==> src/rtl/guess_pkg.sv <==
// rtl/guess_pkg.sv - shared types, constants and secret reduction for the guessing-game round controller
//
// Contents:
//   state_t         round FSM state encoding
//   hint_t          guess feedback encoding
//   RANGE_1D/2D     exclusive upper bound of the secret per digit count
//   TICKS_PER_DIGIT timer reload ticks per configured digit
//   norm_digits()   maps raw difficulty onto 1 or 2 digits
//   reduce_secret() folds a 7-bit source into the legal secret range
package guess_pkg;

  typedef enum logic [2:0] {
    ST_IDLE = 3'd0,
    ST_LOAD = 3'd1,
    ST_PLAY = 3'd2,
    ST_WIN  = 3'd3,
    ST_LOSE = 3'd4
  } state_t;

  typedef enum logic [1:0] {
    HINT_NONE = 2'b00,
    HINT_LOW  = 2'b01,
    HINT_HIGH = 2'b10,
    HINT_HIT  = 2'b11
  } hint_t;

  localparam int RANGE_1D        = 10;
  localparam int RANGE_2D        = 100;
  localparam int TICKS_PER_DIGIT = 30;

  // Only one and two digit games exist; 0 and 3 fold onto the nearest legal value.
  function automatic logic [1:0] norm_digits(input logic [1:0] d);
    logic [1:0] r;
    case (d)
      2'd0, 2'd1: r = 2'd1;
      default:    r = 2'd2;
    endcase
    return r;
  endfunction

  // A single conditional subtract suffices: the 1-digit source is at most 15
  // and the 2-digit source at most 127, so neither can exceed twice the range.
  function automatic logic [6:0] reduce_secret(input logic [6:0] x, input logic [1:0] dig);
    logic [6:0] v;
    if (dig == 2'd1) begin
      v = {3'b000, x[3:0]};
      if (v >= 7'(RANGE_1D)) v = v - 7'(RANGE_1D);
    end else begin
      v = x;
      if (v >= 7'(RANGE_2D)) v = v - 7'(RANGE_2D);
    end
    return v;
  endfunction

endpackage

==> src/rtl/guess_round_ctrl_if.sv <==
// rtl/guess_round_ctrl_if.sv - player, timer and display signals of the round controller
//
// Signals:
//   start, difficulty, secret_ovr_en, secret_ovr  round start request and secret selection
//   guess_valid, guess                              player guess strobe and value
//   tm_counter                                      countdown value from the timer
//   tm_restart, tm_max_digit                        timer reload control
//   state, hint, tries, time_left, win, lose        round status to display logic
// Modports: master drives requests and the timer value; slave is the controller.
interface guess_round_ctrl_if;
  logic       start;
  logic [1:0] difficulty;
  logic       secret_ovr_en;
  logic [6:0] secret_ovr;
  logic       guess_valid;
  logic [6:0] guess;
  logic [6:0] tm_counter;
  logic       tm_restart;
  logic [1:0] tm_max_digit;
  logic [2:0] state;
  logic [1:0] hint;
  logic [3:0] tries;
  logic [6:0] time_left;
  logic       win;
  logic       lose;

  modport master (
    output start, difficulty, secret_ovr_en, secret_ovr, guess_valid, guess, tm_counter,
    input  tm_restart, tm_max_digit, state, hint, tries, time_left, win, lose
  );

  modport slave (
    input  start, difficulty, secret_ovr_en, secret_ovr, guess_valid, guess, tm_counter,
    output tm_restart, tm_max_digit, state, hint, tries, time_left, win, lose
  );
endinterface

==> src/rtl/secret_lfsr.sv <==
// rtl/secret_lfsr.sv - free-running 7-bit LFSR (x^7+x^6+1) used as the random secret source
//
// Ports:
//   clk     system clock
//   rst_n   asynchronous active-low reset, loads SEED
//   lfsr_o  current LFSR state
module secret_lfsr #(
  parameter logic [6:0] SEED = 7'h01
) (
  input  logic       clk,
  input  logic       rst_n,
  output logic [6:0] lfsr_o
);

  logic [6:0] lfsr_q;

  always_ff @(posedge clk or negedge rst_n) begin
    if (!rst_n) lfsr_q <= SEED;
    else        lfsr_q <= {lfsr_q[5:0], lfsr_q[6] ^ lfsr_q[5]};
  end

  assign lfsr_o = lfsr_q;

endmodule

==> src/rtl/guess_round_ctrl.sv <==
// rtl/guess_round_ctrl.sv - guessing-game round FSM: secret capture, guess evaluation, timer sequencing
//
// Ports:
//   clk      system clock
//   restart  asynchronous active-low reset of the whole block
//   bus      guess_round_ctrl_if.slave: start/secret selection, guesses, timer
//            counter in; timer control and round status out
module guess_round_ctrl
  import guess_pkg::*;
#(
  parameter int         MAX_TRIES = 8,
  parameter logic [6:0] LFSR_SEED = 7'h01
) (
  input  logic               clk,
  input  logic               restart,
  guess_round_ctrl_if.slave  bus
);

  logic [6:0] lfsr;

  secret_lfsr #(.SEED(LFSR_SEED)) u_lfsr (
    .clk    (clk),
    .rst_n  (restart),
    .lfsr_o (lfsr)
  );

  state_t     state_q,     state_d;
  hint_t      hint_q,      hint_d;
  logic [3:0] tries_q,     tries_d;
  logic [6:0] time_left_q, time_left_d;
  logic [1:0] dig_q,       dig_d;
  logic [6:0] secret_q,    secret_d;
  logic       win_q,       win_d;
  logic       lose_q,      lose_d;

  logic [1:0] start_dig;
  logic [3:0] tries_inc;

  assign start_dig = norm_digits(bus.difficulty);
  assign tries_inc = tries_q + 4'd1;

  always_comb begin
    state_d     = state_q;
    hint_d      = hint_q;
    tries_d     = tries_q;
    time_left_d = time_left_q;
    dig_d       = dig_q;
    secret_d    = secret_q;
    win_d       = win_q;
    lose_d      = lose_q;

    case (state_q)
      ST_IDLE, ST_WIN, ST_LOSE: begin
        if (bus.start) begin
          state_d  = ST_LOAD;
          dig_d    = start_dig;
          secret_d = reduce_secret(bus.secret_ovr_en ? bus.secret_ovr : lfsr, start_dig);
          tries_d  = 4'd0;
          hint_d   = HINT_NONE;
          win_d    = 1'b0;
          lose_d   = 1'b0;
        end
      end

      ST_LOAD: state_d = ST_PLAY;

      ST_PLAY: begin
        // A correct guess beats both the try limit and an expired timer.
        if (bus.guess_valid && bus.guess == secret_q) begin
          hint_d      = HINT_HIT;
          state_d     = ST_WIN;
          win_d       = 1'b1;
          time_left_d = bus.tm_counter;
        end else if (bus.guess_valid) begin
          hint_d  = (bus.guess < secret_q) ? HINT_LOW : HINT_HIGH;
          tries_d = tries_inc;
          if (tries_inc == 4'(MAX_TRIES)) begin
            state_d     = ST_LOSE;
            lose_d      = 1'b1;
            time_left_d = bus.tm_counter;
          end
        end else if (bus.tm_counter == 7'd0) begin
          state_d     = ST_LOSE;
          lose_d      = 1'b1;
          time_left_d = bus.tm_counter;
        end
      end

      default: state_d = ST_IDLE;
    endcase
  end

  always_ff @(posedge clk or negedge restart) begin
    if (!restart) begin
      state_q     <= ST_IDLE;
      hint_q      <= HINT_NONE;
      tries_q     <= 4'd0;
      time_left_q <= 7'd0;
      dig_q       <= 2'd1;
      secret_q    <= 7'd0;
      win_q       <= 1'b0;
      lose_q      <= 1'b0;
    end else begin
      state_q     <= state_d;
      hint_q      <= hint_d;
      tries_q     <= tries_d;
      time_left_q <= time_left_d;
      dig_q       <= dig_d;
      secret_q    <= secret_d;
      win_q       <= win_d;
      lose_q      <= lose_d;
    end
  end

  // The timer is held in reload until the round is actually running.
  assign bus.tm_restart   = !(state_q == ST_IDLE || state_q == ST_LOAD);
  assign bus.tm_max_digit = dig_q;
  assign bus.state        = state_q;
  assign bus.hint         = hint_q;
  assign bus.tries        = tries_q;
  assign bus.time_left    = time_left_q;
  assign bus.win          = win_q;
  assign bus.lose         = lose_q;

endmodule

==> src/flat_wrapper.sv <==
// flat-port wrapper written by rule: the top's interface ports become plain ports
module guess_round_ctrl_flat import guess_pkg::*;
#(
  parameter int         MAX_TRIES = 8,
  parameter logic [6:0] LFSR_SEED = 7'h01
)
  (clk, restart, bus_start, bus_difficulty, bus_secret_ovr_en, bus_secret_ovr, bus_guess_valid, bus_guess, bus_tm_counter, bus_tm_restart, bus_tm_max_digit, bus_state, bus_hint, bus_tries, bus_time_left, bus_win, bus_lose);
  guess_round_ctrl_if bus_i ();
  input  logic clk;
  input  logic restart;
  input wire logic [$bits(bus_i.start)-1:0] bus_start;
  input wire logic [$bits(bus_i.difficulty)-1:0] bus_difficulty;
  input wire logic [$bits(bus_i.secret_ovr_en)-1:0] bus_secret_ovr_en;
  input wire logic [$bits(bus_i.secret_ovr)-1:0] bus_secret_ovr;
  input wire logic [$bits(bus_i.guess_valid)-1:0] bus_guess_valid;
  input wire logic [$bits(bus_i.guess)-1:0] bus_guess;
  input wire logic [$bits(bus_i.tm_counter)-1:0] bus_tm_counter;
  output wire logic [$bits(bus_i.tm_restart)-1:0] bus_tm_restart;
  output wire logic [$bits(bus_i.tm_max_digit)-1:0] bus_tm_max_digit;
  output wire logic [$bits(bus_i.state)-1:0] bus_state;
  output wire logic [$bits(bus_i.hint)-1:0] bus_hint;
  output wire logic [$bits(bus_i.tries)-1:0] bus_tries;
  output wire logic [$bits(bus_i.time_left)-1:0] bus_time_left;
  output wire logic [$bits(bus_i.win)-1:0] bus_win;
  output wire logic [$bits(bus_i.lose)-1:0] bus_lose;
  assign bus_i.start = bus_start;
  assign bus_i.difficulty = bus_difficulty;
  assign bus_i.secret_ovr_en = bus_secret_ovr_en;
  assign bus_i.secret_ovr = bus_secret_ovr;
  assign bus_i.guess_valid = bus_guess_valid;
  assign bus_i.guess = bus_guess;
  assign bus_i.tm_counter = bus_tm_counter;
  assign bus_tm_restart = bus_i.tm_restart;
  assign bus_tm_max_digit = bus_i.tm_max_digit;
  assign bus_state = bus_i.state;
  assign bus_hint = bus_i.hint;
  assign bus_tries = bus_i.tries;
  assign bus_time_left = bus_i.time_left;
  assign bus_win = bus_i.win;
  assign bus_lose = bus_i.lose;
  guess_round_ctrl #(.MAX_TRIES(MAX_TRIES), .LFSR_SEED(LFSR_SEED)) u_core (.clk(clk), .restart(restart), .bus(bus_i));
endmodule
==> config.mk <==
export PLATFORM = ihp-sg13g2
export DESIGN_NAME = guess_round_ctrl_flat
export DESIGN_NICKNAME = d
export VERILOG_FILES = /design/src/rtl/guess_pkg.sv /design/src/rtl/guess_round_ctrl_if.sv /design/src/rtl/secret_lfsr.sv /design/src/rtl/guess_round_ctrl.sv /design/src/flat_wrapper.sv
export SDC_FILE = /design/constraint.sdc
export NUM_CORES = 1
export LEC_CHECK = 0
export ABC_CLOCK_PERIOD_IN_PS = 1200
export BUFFER_PORTS_ARGS = -buffer_cell sg13g2_buf_2
export CAP_MARGIN = 20
export CORE_AREA = 18 18 113 116
export DETAILED_ROUTE_END_ITERATION = 8
export DIE_AREA = 0 0 131 134
export SETUP_SLACK_MARGIN = 0.4
export SLEW_MARGIN = 10
export SYNTH_ARGS = -nofsm -noshare
export SYNTH_HDL_FRONTEND = slang
export SYNTH_HIERARCHICAL = 1
export SYNTH_SLANG_ARGS = --single-unit
==> constraint.sdc <==
create_clock -name clk -period 1.2 [get_ports clk]
set_input_delay 0.18 -clock clk [delete_from_list [all_inputs] [get_ports clk]]
set_output_delay 0.18 -clock clk [all_outputs]
set_load 0.01 [all_outputs]
==> Word level (Yosys, flattened, before mapping) <==
Index checks and enable logic that the tools add are counted.
{ "word_totals": {"regBits": 34, "in_bits": 28, "out_inout_bits": 21} }
{ "op_classes": {"reduce_logical": 17, "n_lt_le_gt_ge": 3, "n_eq_ne": 18, "n_addsub": 3, "n_mux": 32, "bitwise": 1} }
{ "ops": {"columns": ["cell", "n"], "rows": [
  ["7-bit 2-to-1 mux", 8],
  ["3-bit 2-to-1 mux", 5],
  ["4-bit 2-to-1 mux", 3],
  ["3-bit AND reduction", 4],
  ["2-bit 2-to-1 mux", 5],
  ["3-bit by 2-bit != test with 1-bit output (second input constant)", 3],
  ["3-bit one-hot mux with 3 select lines", 1],
  ["4-bit by 2-bit != test with 1-bit output (second input constant)", 2],
  ["4-bit one-hot mux with 2 select lines", 1],
  ["7-bit == test", 1],
  ["7-bit greater-or-equal comparator (second input constant)", 1],
  ["7-bit zero test", 1],
  ["7-bit < comparator", 1],
  ["7-bit subtractor (second input constant)", 1],
  ["3-bit by 2-bit == test with 1-bit output (second input constant)", 2],
  ["1-bit 2-to-1 mux", 6],
  ["2-bit != test (second input constant)", 3],
  ["5-bit AND reduction", 1],
  ["4-bit by 4-bit subtractor with 5-bit output (second input constant)", 1],
  ["4-bit by 1-bit adder with 4-bit output (second input constant)", 1],
  ["2-bit by 1-bit == test with 1-bit output (second input constant)", 2],
  ["4-bit == test (second input constant)", 1],
  ["4-bit greater-or-equal comparator (second input constant)", 1],
  ["1-bit one-hot mux with 2 select lines", 2],
  ["17 further kinds", 17]
]} }

==> Longest topological paths before layout <==
Gate-level depths: netlist (run 1).
{ "depth": {"depth_word": 6, "ltp_mapped": 7, "depth_no_buf": 5} }

==> By module <==
Netlist (run 1), hierarchy kept.
{ "modules_own_cells": {"columns": ["mod", "cells_per_inst", "instances", "area_each_um2", "seq_area_each_um2"], "rows": [
  ["guess_round_ctrl", 205, 1, 3116.9, 1322.7],
  ["secret_lfsr", 9, 1, 362.9, 342.9]
]} }

==> Least setup slack after synthesis (run 1) <==
Ideal clock, no wire load.
{ "synth_path": {"path_kind": "flip-flop to flip-flop", "startpoint": "register u_core.state_q[1], in the netlist u_core/bus.state[1]", "endpoint": "register u_core.secret_q[1]", "setup_time_ps": 122, "slack_ps": 153, "synth_period_minus_slack_ps": 1047, "path_buffers": 1, "required_time_ps": 1078, "t_arrival_ps": 925, "stages_incl_launch_ff": 5, "cell_sequence": "dfrbpq_1 -> nand3b_1 -> a21oi_1 -> buf_2 -> mux2_1"} }
{ "synth_via": {"elab_chain_len": 3, "elab_cells_between_ends": 5, "classes_between": "2 x eq/ne; 3 x reduce/logical"} }
{ "synth_rtl": {"columns": ["item", "line_no", "rtl"], "rows": [
  ["start: declaration", "guess_round_ctrl.sv:27", "state_t state_q, state_d;"],
  ["start signal: assignment", "guess_round_ctrl.sv:104", "state_q <= state_d;"],
  ["3-bit by 2-bit == test with 1-bit output, or another cell as far along", "guess_round_ctrl.sv:52", "case (state_q)"],
  ["3-bit OR reduction (*)", "guess_round_ctrl.sv:52", null],
  ["2-bit AND reduction (no line) (*)", null, null],
  ["end signal: assignment", "guess_round_ctrl.sv:109", "secret_q <= secret_d;"],
  ["end: declaration", "guess_round_ctrl.sv:32", "logic [6:0] secret_q, secret_d;"]
]} }
Mark *: on every way between the ends. The rest lies on a longest branch, timed or not.
A chain may end at the register's enable or synchronous reset.

==> Worst setup path in the final report (run 1) <==
{ "layout_path": {"startpoint": "register u_core.secret_q[6]", "endpoint": "register u_core.time_left_q[6], in the netlist u_core/bus.time_left[6]"} }
{ "layout_via": {"elab_chain_len": 4, "elab_cells_between_ends": 6, "classes_between": "2 x eq/ne; 1 x mux; 3 x reduce/logical"} }
{ "layout_rtl": {"columns": ["item", "line_no", "rtl"], "rows": [
  ["7-bit == test (*)", "guess_round_ctrl.sv:69", "if (bus.guess_valid && bus.guess == secret_q) begin"],
  ["1-bit logical AND (*)", "guess_round_ctrl.sv:69", null],
  ["3-bit by 1-bit != test with 1-bit output (no line) or 3-bit nonzero test (tied branches)", null, null],
  ["3-bit AND reduction (no line)", null, null],
  ["end signal: assignment", "guess_round_ctrl.sv:107", "time_left_q <= time_left_d;"],
  ["end: declaration", "guess_round_ctrl.sv:30", "logic [6:0] time_left_q, time_left_d;"]
]} }
Marks and branches as above.

==> flow_summary.toml, run 1 <==
[sta]
final-max-slew-violation-count = 0
fmax_mhz = 939
period_needed_ns = 1.07
setup_viol = 0
rsz0062_at_grt = "yes"
skew_ns = 0.00498
hold_viol_final = 0
max_slew.worst_pin.slew_ns = 0.231
fin_ws_ns = 0.135
slew_headroom = 0.908
fanout_violations = 0
finalSetupTns_ns = 0
period_share = 0.888

[placed_design]
dp_slack_ns = 0.0495
placed_cell_area_um2 = 4030
routabilityCongestion = 0.527
portBuffers = 47
place_hpwl_um = 5390

[drt]
drtIter0Drc = 119
dr_total_vias = 1838
drt-pass1-iter-count = 4
wirelength_um = 7280
vias_per_cell = 5.67
drc = 0
ant_nets = 0
wl_per_cell_um = 22.5

[floorplanning]
start_util = 0.389
rows = 25
die_height_um = 134
core_region_area_um2 = 8940
dieArea_um2 = 17600
fp.dieW_um = 131
taps = 0
pin_count = 49

[clock_tree]
insertion_delay_ns = 0.22
cts_inserted_buffers = 9
cts_hold_buf = 0
cts_tree = "built"
clock-sinks = 34
cts.path.max_buffers = 2
path_clk_slew_ns = 0.04
htree_levels = 3
cts_root_buf = "buf_4"

[worst_setup_path]
crit_type = "reg2reg"
cp_common_cell = "buf_4"
start_kind = "flip-flop"
path_delay_family = "buffers and inverters"
cp_cell_sequence = "xnor2_1 > nand4_1 > buf_4 > nor2_2 > o21ai_1 > buf_4 > mux2_1"
crit_path_max_fanout = 7
critPathBufInv = 2
crit_arrival_ns = 1.18
cpPeakStageDelay_ns = 0.20
cp-end-kind = "flip-flop"
cp.required_ns = 1.31
cpMaxStageDelayCell = "dfrbpq_2"

[status]
status = "finished, final reports clean"

[synth]
syn-mean-instance-area_um2 = 16.3
synth_area_leader_cell = "dfrbpq_1"
ys_warn_count = 5
synth-seq-cells = 34
ys.flop_type = "dfrbpq_1"
synth_area_leaders = "dfrbpq_1 (48%), mux2_1 (7.8%), o21ai_1 (6.8%)"
synth_commonest_cells = "dfrbpq_1 (34), o21ai_1 (26), inv_1 (16)"
seq_area_frac_synth = 0.479
yosys.area.top_type_share = 0.479
synthDistinctLibCells = 28
synth_nets = 242
synth_most_common_cell = "dfrbpq_1"
synth_area_um2 = 3480
netlist_instances = 214

[grt]
antenna_found_initial = 0
gr-usage-all-layers = 0.0593
grt-ovfl-total = 0
grt_max_degree = 9
grt_pass1_wl_um = 11400
grt_pass1_vias = 1838

[final_layout]
syn_to_final_growth_pct = 33.1
fill_cells = 518
drive_gt1_frac = 0.309
antenna_cells = 0
num-nets-final = 348
final_area_um2 = 4630

[min_path]
holdCritPathClass = "in2reg"

[power_and_ir_drop]
power.leakage_nw = 297
irDropWorstVdd_v = 0.0105
pwr_density_cell_nw_per_um2 = 950

[job]
maxCapViolations = 0
-- tightest hold or removal path: stages --
cell,delay (ns)
buf_2,0.08
nand2_2,0.04
o21ai_1,0.04
-- layer usage --
| metal | global-route usage | wire length [µm] | up-vias | share of wire |
|---|---|---|---|---|
| Metal4 | 0 | 188 | 0 | 0.026 |
| Metal1 | - | - | 989 | - |
| Metal2 | 0.153 | 3840 | 814 | 0.53 |
| Metal5 | 0 | 0 | - | 0 |
| Metal3 | 0.0927 | 3250 | 35 | 0.45 |
-- final timing paths --
kind / slack, ns / depth (start not counted) / from / endpoint
setup / recovery: 0.13 / 7 / u_core/secret_q[6] / u_core/bus.time_left[6]
hold / removal: 0.15 / 3 / bus_difficulty[1] / u_core/bus.tm_max_digit[0]
setup reg to reg: 0.13 / 7 / u_core/secret_q[6] / u_core/bus.time_left[6]
hold reg to reg: 0.23 / 0 / u_core/u_lfsr/lfsr_o[1] / u_core/u_lfsr/lfsr_o[2]
max in group asynchronous: 0.69 / 2 / restart / u_core/bus.hint[0]
min in group asynchronous: 0.21 / 1 / restart / u_core/secret_q[4]
-- layout by cell type (no fill, tap or decap), types with 12 or more instances in the layout --
master,count
inv_1,22
buf_1,40
buf_4,12
nand2b_1,13
dfrbpq_1,26
nand2_1,12
a21oi_1,12
buf_2,55
o21ai_1,26
mux2_1,15
-- power breakdown --
part	total (W)	internal, W	switching, W
sequential	0.00220	0.00205	0.000153
clock	0.000576	0.000290	0.000286
combinational	0.00163	0.000885	0.000742
-- area by class of cell --
class                      count  area [µm²]  share of cell area
sequential                    34        1680               0.363
multi-input combinational    156        1730               0.373
inverter                      16        87.1              0.0188
clock buffer                   9         131              0.0282
timing repair buffer         103         973               0.210
clock inverter                 6        32.7             0.00705
-- cells by family (layout without fill, tap and decap cells) --
kind of cell | after synthesis | after routing | synth area share
xor gates and xnor gates | 8 | 8 | 0.0334
muxes | 15 | 15 | 0.0782
AOI/OAI and AO/OA | 55 | 55 | 0.155
DFF | 34 | 34 | 0.479
and+or+nand+nor | 78 | 78 | 0.208
buffers and inverters | 24 | 134 | 0.0474
-- registers in the layout, indices dropped and copies added (netlist names) --
name and flops:
u_core/bus.time_left 7, u_core/secret_q 7, u_core/u_lfsr/lfsr_o 7, u_core/bus.tries 4, u_core/bus.state 3, u_core/bus.hint 2
u_core/bus.tm_max_digit 2, u_core/bus.lose 1, u_core/bus.win 1
-- through the flow --
step | total power (W) | instances | util | hold WS [ns]
floorplan | 0.00305 | 214 | - | 0.202
global placement | 0.00344 | 271 | 0.451 | 0.220
detailed placement | 0.00345 | 271 | 0.451 | 0.215
CTS | 0.00434 | 316 | 0.508 | 0.130
global route | 0.00465 | 324 | 0.518 | 0.127
finish | 0.00440 | 324 | 0.518 | 0.145
-- what timing repair did --
| item | CTS | global route |
|---|---|---|
| endpoints found under the setup margin | 28 | 31 |
| resized for setup | 19 | 7 |
| pin swaps | 20 | 19 |
| setup buffers | 30 | 8 |
No activity file was read; power rests on OpenSTA's default activity.
==> run 2, diff against run 1 <==
--- a/config.mk
+++ b/config.mk
@@ -6,12 +6,12 @@
 export NUM_CORES = 1
 export LEC_CHECK = 0
 export ABC_CLOCK_PERIOD_IN_PS = 1200
-export BUFFER_PORTS_ARGS = -buffer_cell sg13g2_buf_2
 export CAP_MARGIN = 20
-export CORE_AREA = 18 18 113 116
+export CORE_AREA = 20 20 115 118
 export DETAILED_ROUTE_END_ITERATION = 8
-export DIE_AREA = 0 0 131 134
-export SETUP_SLACK_MARGIN = 0.4
+export DIE_AREA = 0 0 135 138
+export DONT_BUFFER_PORTS = 1
+export SETUP_SLACK_MARGIN = 0.15
 export SLEW_MARGIN = 10
 export SYNTH_ARGS = -nofsm -noshare
 export SYNTH_HDL_FRONTEND = slang
==> run 2 against run 1 <==
Clock skew increased by 0.0016 ns. Utilization decreased by 8.8 points. First-iteration DRC count decreased by 39%. Setup slack got worse by 0.024 ns. Sequential power increased by 4%. Combinational power decreased by 36%. Via count decreased by 13%. Critical endpoint is now u_core/bus.time_left[0].
==> flow_summary.toml, run 2 (same netlist as run 1, synthesis figures left out) <==
[worst_setup_path]
cp-startpoint = "u_core/secret_q[6]"
crit_end = "u_core/bus.time_left[0]"
crit_path_max_fanout = 7
crit_type = "reg2reg"
cp_cell_sequence = "xnor2_1 > nand4_1 > buf_1 > nor2_2 > o21ai_1 > buf_4 > mux2_1"
worst-r2r-setup-slack_ns = 0.11
critPathBufInv = 2
cp_num_cells = 7
crit_arrival_ns = 1.19
cp.required_ns = 1.31
cpMaxStageDelayCell = "dfrbpq_2"
r2r_cells = 7
start_kind = "flip-flop"
cpPeakStageDelay_ns = 0.19
timing.rr.start = "u_core/secret_q[6]"
r2r_end = "u_core/bus.time_left[0]"
cp-end-kind = "flip-flop"
path_delay_family = "simple AND/OR/NAND/NOR gates"

[drt]
drc = 0
drt-metal2-wl_um = 3650
metal4WireLength_um = 204
dr_total_vias = 1598
vias_per_cell = 6.34
drt-pass1-iter-count = 4
wl_per_cell_um = 27.8
wl_metal3_um = 3160
drtIter0Drc = 72
ant_nets = 0
wirelength_um = 7010

[floorplanning]
start_util = 0.389
rows = 25
fp.dieW_um = 135
dieArea_um2 = 18600
die_height_um = 138
taps = 0
core_region_area_um2 = 8940
pin_count = 49

[final_layout]
syn_to_final_growth_pct = 10.5
final_common_cell = "o21ai_1"
antenna_cells = 0
num-nets-final = 276
drive_gt1_frac = 0.131
fill_cells = 555
final_cell_mix = "o21ai_1 (26), buf_1 (25), dfrbpq_1 (25)"

[clock_tree]
cts_tree = "built"
clock-sinks = 34
path_clk_slew_ns = 0.04
htree_levels = 3
cts_root_buf = "buf_4"
cts_inserted_buffers = 9
cts_hold_buf = 0
insertion_delay_ns = 0.23
cts.path.max_buffers = 2

[sta]
fin_ws_ns = 0.111
hold_viol_final = 0
slew_headroom = 0.927
period_share = 0.908
finalSetupTns_ns = 0
max_slew.worst_pin.slew_ns = 0.184
skew_ns = 0.00659
final-max-slew-violation-count = 0
rsz0062_at_grt = "yes"
fanout_violations = 0
period_needed_ns = 1.09
fmax_mhz = 918
setup_viol = 0

[status]
status = "finished, final reports clean"

[power_and_ir_drop]
pwr_density_cell_nw_per_um2 = 1010
power.leakage_nw = 335
irDropWorstVdd_v = 0.00766

[placed_design]
place_hpwl_um = 5230
routabilityCongestion = 0.506
portBuffers = 0
dp_slack_ns = 0.0343

[min_path]
holdCritPathClass = "in2async"

[grt]
gr-usage-all-layers = 0.0512
antenna_found_initial = 0
grt-ovfl-total = 0
grt_pass1_wl_um = 10300
grt_pass1_vias = 1586
grt_max_degree = 35

[job]
maxCapViolations = 0
run 2: cell types whose count changed in the layout (fill, tap and decap cells not counted), moves of 3 or more:
| cell | previous run | this run |
|---|---|---|
| buf_8 | 4 | 0 |
| buf_2 | 55 | 5 |
| nand2_1 | 12 | 15 |
| nand2_2 | 3 | 0 |
| buf_1 | 40 | 25 |
run 2: final cells by class:
cell class                 count  area, µm²  share of cell area
sequential                    34       1680               0.437
multi-input combinational    156       1670               0.435
timing repair buffer          31        241              0.0627
clock buffer                   9        131              0.0340
inverter                      16       87.1              0.0226
clock inverter                 6       32.7             0.00849
run 2: how the worst min path moves through the flow:
stage	to	depth (start not counted)
2_1_floorplan	u_core/u_lfsr/lfsr_o[5]	0
3_3_place_gp	u_core/u_lfsr/lfsr_o[2]	0
3_5_place_dp	u_core/u_lfsr/lfsr_o[5]	0
4_1_cts	u_core/u_lfsr/lfsr_o[4]	0
5_1_grt	u_core/u_lfsr/lfsr_o[6]	0
6_report	u_core/u_lfsr/lfsr_o[4]	0
run 2: through the flow:
stage	hold WS, ns	cells	utilization	power, W	area (µm²)
floorplan	0.202	214	-	0.00295	3480
global placement	0.211	220	0.392	0.00318	3510
detailed placement	0.216	220	0.392	0.00321	3510
CTS	0.0558	244	0.421	0.00384	3760
global route	0.0349	252	0.430	0.00411	3850
finish	0.0546	252	0.430	0.00389	3850
run 2: power by group:
part	switching (W)	total [W]	internal, W
clock	0.000276	0.000566	0.000289
sequential	0.000225	0.00228	0.00205
combinational	0.000540	0.00105	0.000505
total	0.00104	0.00389	0.00285
run 2: worst register-to-register path, delay by kind of cell, from the launching register on:
| family | cells | stage delay, ns |
|---|---|---|
| and+or+nand+nor | 2 | 0.24 |
| buffers and inverters | 2 | 0.23 |
| DFF | 1 | 0.19 |
| muxes | 1 | 0.14 |
| xor gates and xnor gates | 1 | 0.10 |
| AOI/OAI and AO/OA | 1 | 0.08 |
run 2: layer usage:
metal,GRT usage,up-vias,share of wire
Metal5,0,-,0
Metal4,0.00197,0,0.029
Metal2,0.120,718,0.52
Metal3,0.0864,33,0.45
Metal1,-,847,-
run 2: what timing repair did:
action                                  in CTS  in global routing
gates resized for setup                     10                 10
endpoints found under the setup margin      21                 26
setup buffers                                9                  8
pin swaps                                    8                 22
gates cloned                                 0                  0
==> run 3, diff against run 2 <==
--- a/config.mk
+++ b/config.mk
@@ -11,6 +11,8 @@
 export DETAILED_ROUTE_END_ITERATION = 8
 export DIE_AREA = 0 0 135 138
 export DONT_BUFFER_PORTS = 1
+export HOLD_SLACK_MARGIN = 0.15
+export PLACE_DENSITY_LB_ADDON = 0.1
 export SETUP_SLACK_MARGIN = 0.15
 export SLEW_MARGIN = 10
 export SYNTH_ARGS = -nofsm -noshare
==> run 3 against run 2 <==
The run now ends with fanout limit unresolved. Via count increased by 6.7%. Combinational power increased by 12%. Worst hold slack improved by 0.13 ns. Critical path depth unchanged. Total power increased by 3.1%. Cell count increased by 7.1%. Sequential share of layout area decreased by 3.0 points. Count of clock-buffer cells in the layout unchanged. Setup slack improved by 0.019 ns. Flip-flop and latch count unchanged. Clock skew decreased by 0.0016 ns. Critical path type unchanged. Largest power group unchanged. Highest routed layer unchanged.
==> flow_summary.toml, run 3 (same netlist as run 1, synthesis figures left out) <==
[sta]
max_slew.worst_pin.slew_ns = 0.246
skew_ns = 0.00496
setup_viol = 0
period_needed_ns = 1.07
fmax_mhz = 934
rsz0062_at_grt = "yes"
final-max-slew-violation-count = 0
fin_ws_ns = 0.130
finalSetupTns_ns = 0
fanout_violations = 1
hold_viol_final = 0
slew_headroom = 0.902
period_share = 0.892

[clock_tree]
cts_tree = "built"
htree_levels = 3
cts_inserted_buffers = 9
clock-sinks = 34
cts_root_buf = "buf_4"
insertion_delay_ns = 0.22
path_clk_slew_ns = 0.04
cts.path.max_buffers = 2

[floorplanning]
start_util = 0.389
rows = 25
die_height_um = 138
pin_count = 49
taps = 0
core_region_area_um2 = 8940
fp.dieW_um = 135
dieArea_um2 = 18600

[min_path]
holdCritPathClass = "in2reg"

[final_layout]
final_cell_mix = "buf_1 (30), o21ai_1 (26), dfrbpq_1 (25)"
antenna_cells = 0
finalCoreUtilization = 0.462
multi_input_area_um2 = 1680
fill_cells = 553
syn_to_final_growth_pct = 18.7
num-nets-final = 294
drive_gt1_frac = 0.137
final_common_cell = "buf_1"
ff_latch_area_um2 = 1680

[worst_setup_path]
start_kind = "flip-flop"
crit_arrival_ns = 1.18
critPathBufInv = 2
crit_type = "reg2reg"
crit_path_max_fanout = 7
cp_cell_sequence = "xnor2_1 > nand4_1 > buf_2 > buf_4 > o21ai_1 > a21o_1 > mux2_1"
path_delay_family = "compound AO/OA/AOI/OAI gates"
cpMaxStageDelayCell = "dfrbpq_2"
cp-end-kind = "flip-flop"
cp.required_ns = 1.31
cpPeakStageDelay_ns = 0.19

[job]
maxCapViolations = 0

[status]
violations = "fanout limit"
status = "complete, but fails checks"

[drt]
drc = 0
drtIter0Drc = 83
wirelength_um = 7370
drt-pass1-iter-count = 4
wl_per_cell_um = 27.3
dr_total_vias = 1705
ant_nets = 0
vias_per_cell = 6.31

[grt]
grt_pass1_wl_um = 10900
grt_max_degree = 35
gr-usage-all-layers = 0.0544
grt-ovfl-total = 0
grt_pass1_vias = 1604
antenna_found_initial = 0

[placed_design]
portBuffers = 0
place_hpwl_um = 5390
dp_slack_ns = 0.0354
routabilityCongestion = 0.527

[power_and_ir_drop]
pwr_density_cell_nw_per_um2 = 970
power.leakage_nw = 319
irDropWorstVdd_v = 0.0102
-- run 3: worst paths after layout --
check | cells past startpoint | slack (ns) | end | from
worst max-delay path | 7 | 0.13 | u_core/bus.tries[3] | u_core/secret_q[5]
worst min-delay path | 3 | 0.19 | u_core/secret_q[0] | bus_secret_ovr[0]
worst max register to register | 7 | 0.13 | u_core/bus.tries[3] | u_core/secret_q[5]
worst min register to register | 0 | 0.23 | u_core/u_lfsr/lfsr_o[5] | u_core/u_lfsr/lfsr_o[4]
max in group asynchronous | 2 | 0.56 | u_core/bus.tries[3] | restart
min in group asynchronous | 2 | 0.61 | u_core/bus.tm_max_digit[0] | restart
-- run 3: area by class of cell --
type                       count  share of cell area
clock buffer                   9              0.0316
multi-input combinational    156               0.406
sequential                    34               0.407
clock inverter                 6             0.00791
timing repair buffer          49               0.126
inverter                      16              0.0211
-- run 3: worst min-delay path: cells and delay by family --
kind	cells	cell delay [ns]
AND/OR/NAND/NOR	1	0.04
AO/OA/AOI/OAI	1	0.04
multiplexers	1	0.11
-- run 3: where the power goes --
part | switching (W) | internal (W)
Sequential | 0.000204 | 0.00205
Clock | 0.000283 | 0.000290
Combinational | 0.000593 | 0.000589
-- run 3: what timing repair did --
item / in CTS / in global routing
hold buffers: 8 / 2
pin swaps: 13 / 17
gates cloned: 0 / 0
setup buffers: 6 / 14
hold endpoints to repair: 48 / 34
endpoints found under the setup margin: 19 / 25
gates resized for setup: 9 / 15
-- run 3: per-layer routing --
metal	vias to the layer above	routed length (µm)	GRT usage	part of all wire
Metal1	887	-	-	-
Metal2	779	4100	0.141	0.56
Metal3	39	3100	0.0829	0.42
Metal4	0	170	0	0.023
Metal5	-	0	0	0
-- run 3: metrics by stage --
stage / cells / area, µm² / hold WS [ns] / power [W]
final: 270 / 4130 / 0.188 / 0.00401
after global routing: 270 / 4130 / 0.182 / 0.00424
after CTS: 253 / 3900 / 0.0642 / 0.00388
after detailed placement: 224 / 3540 / 0.219 / 0.00323
after global placement: 224 / 3540 / 0.218 / 0.00321
after floorplan: 214 / 3480 / 0.202 / 0.00295
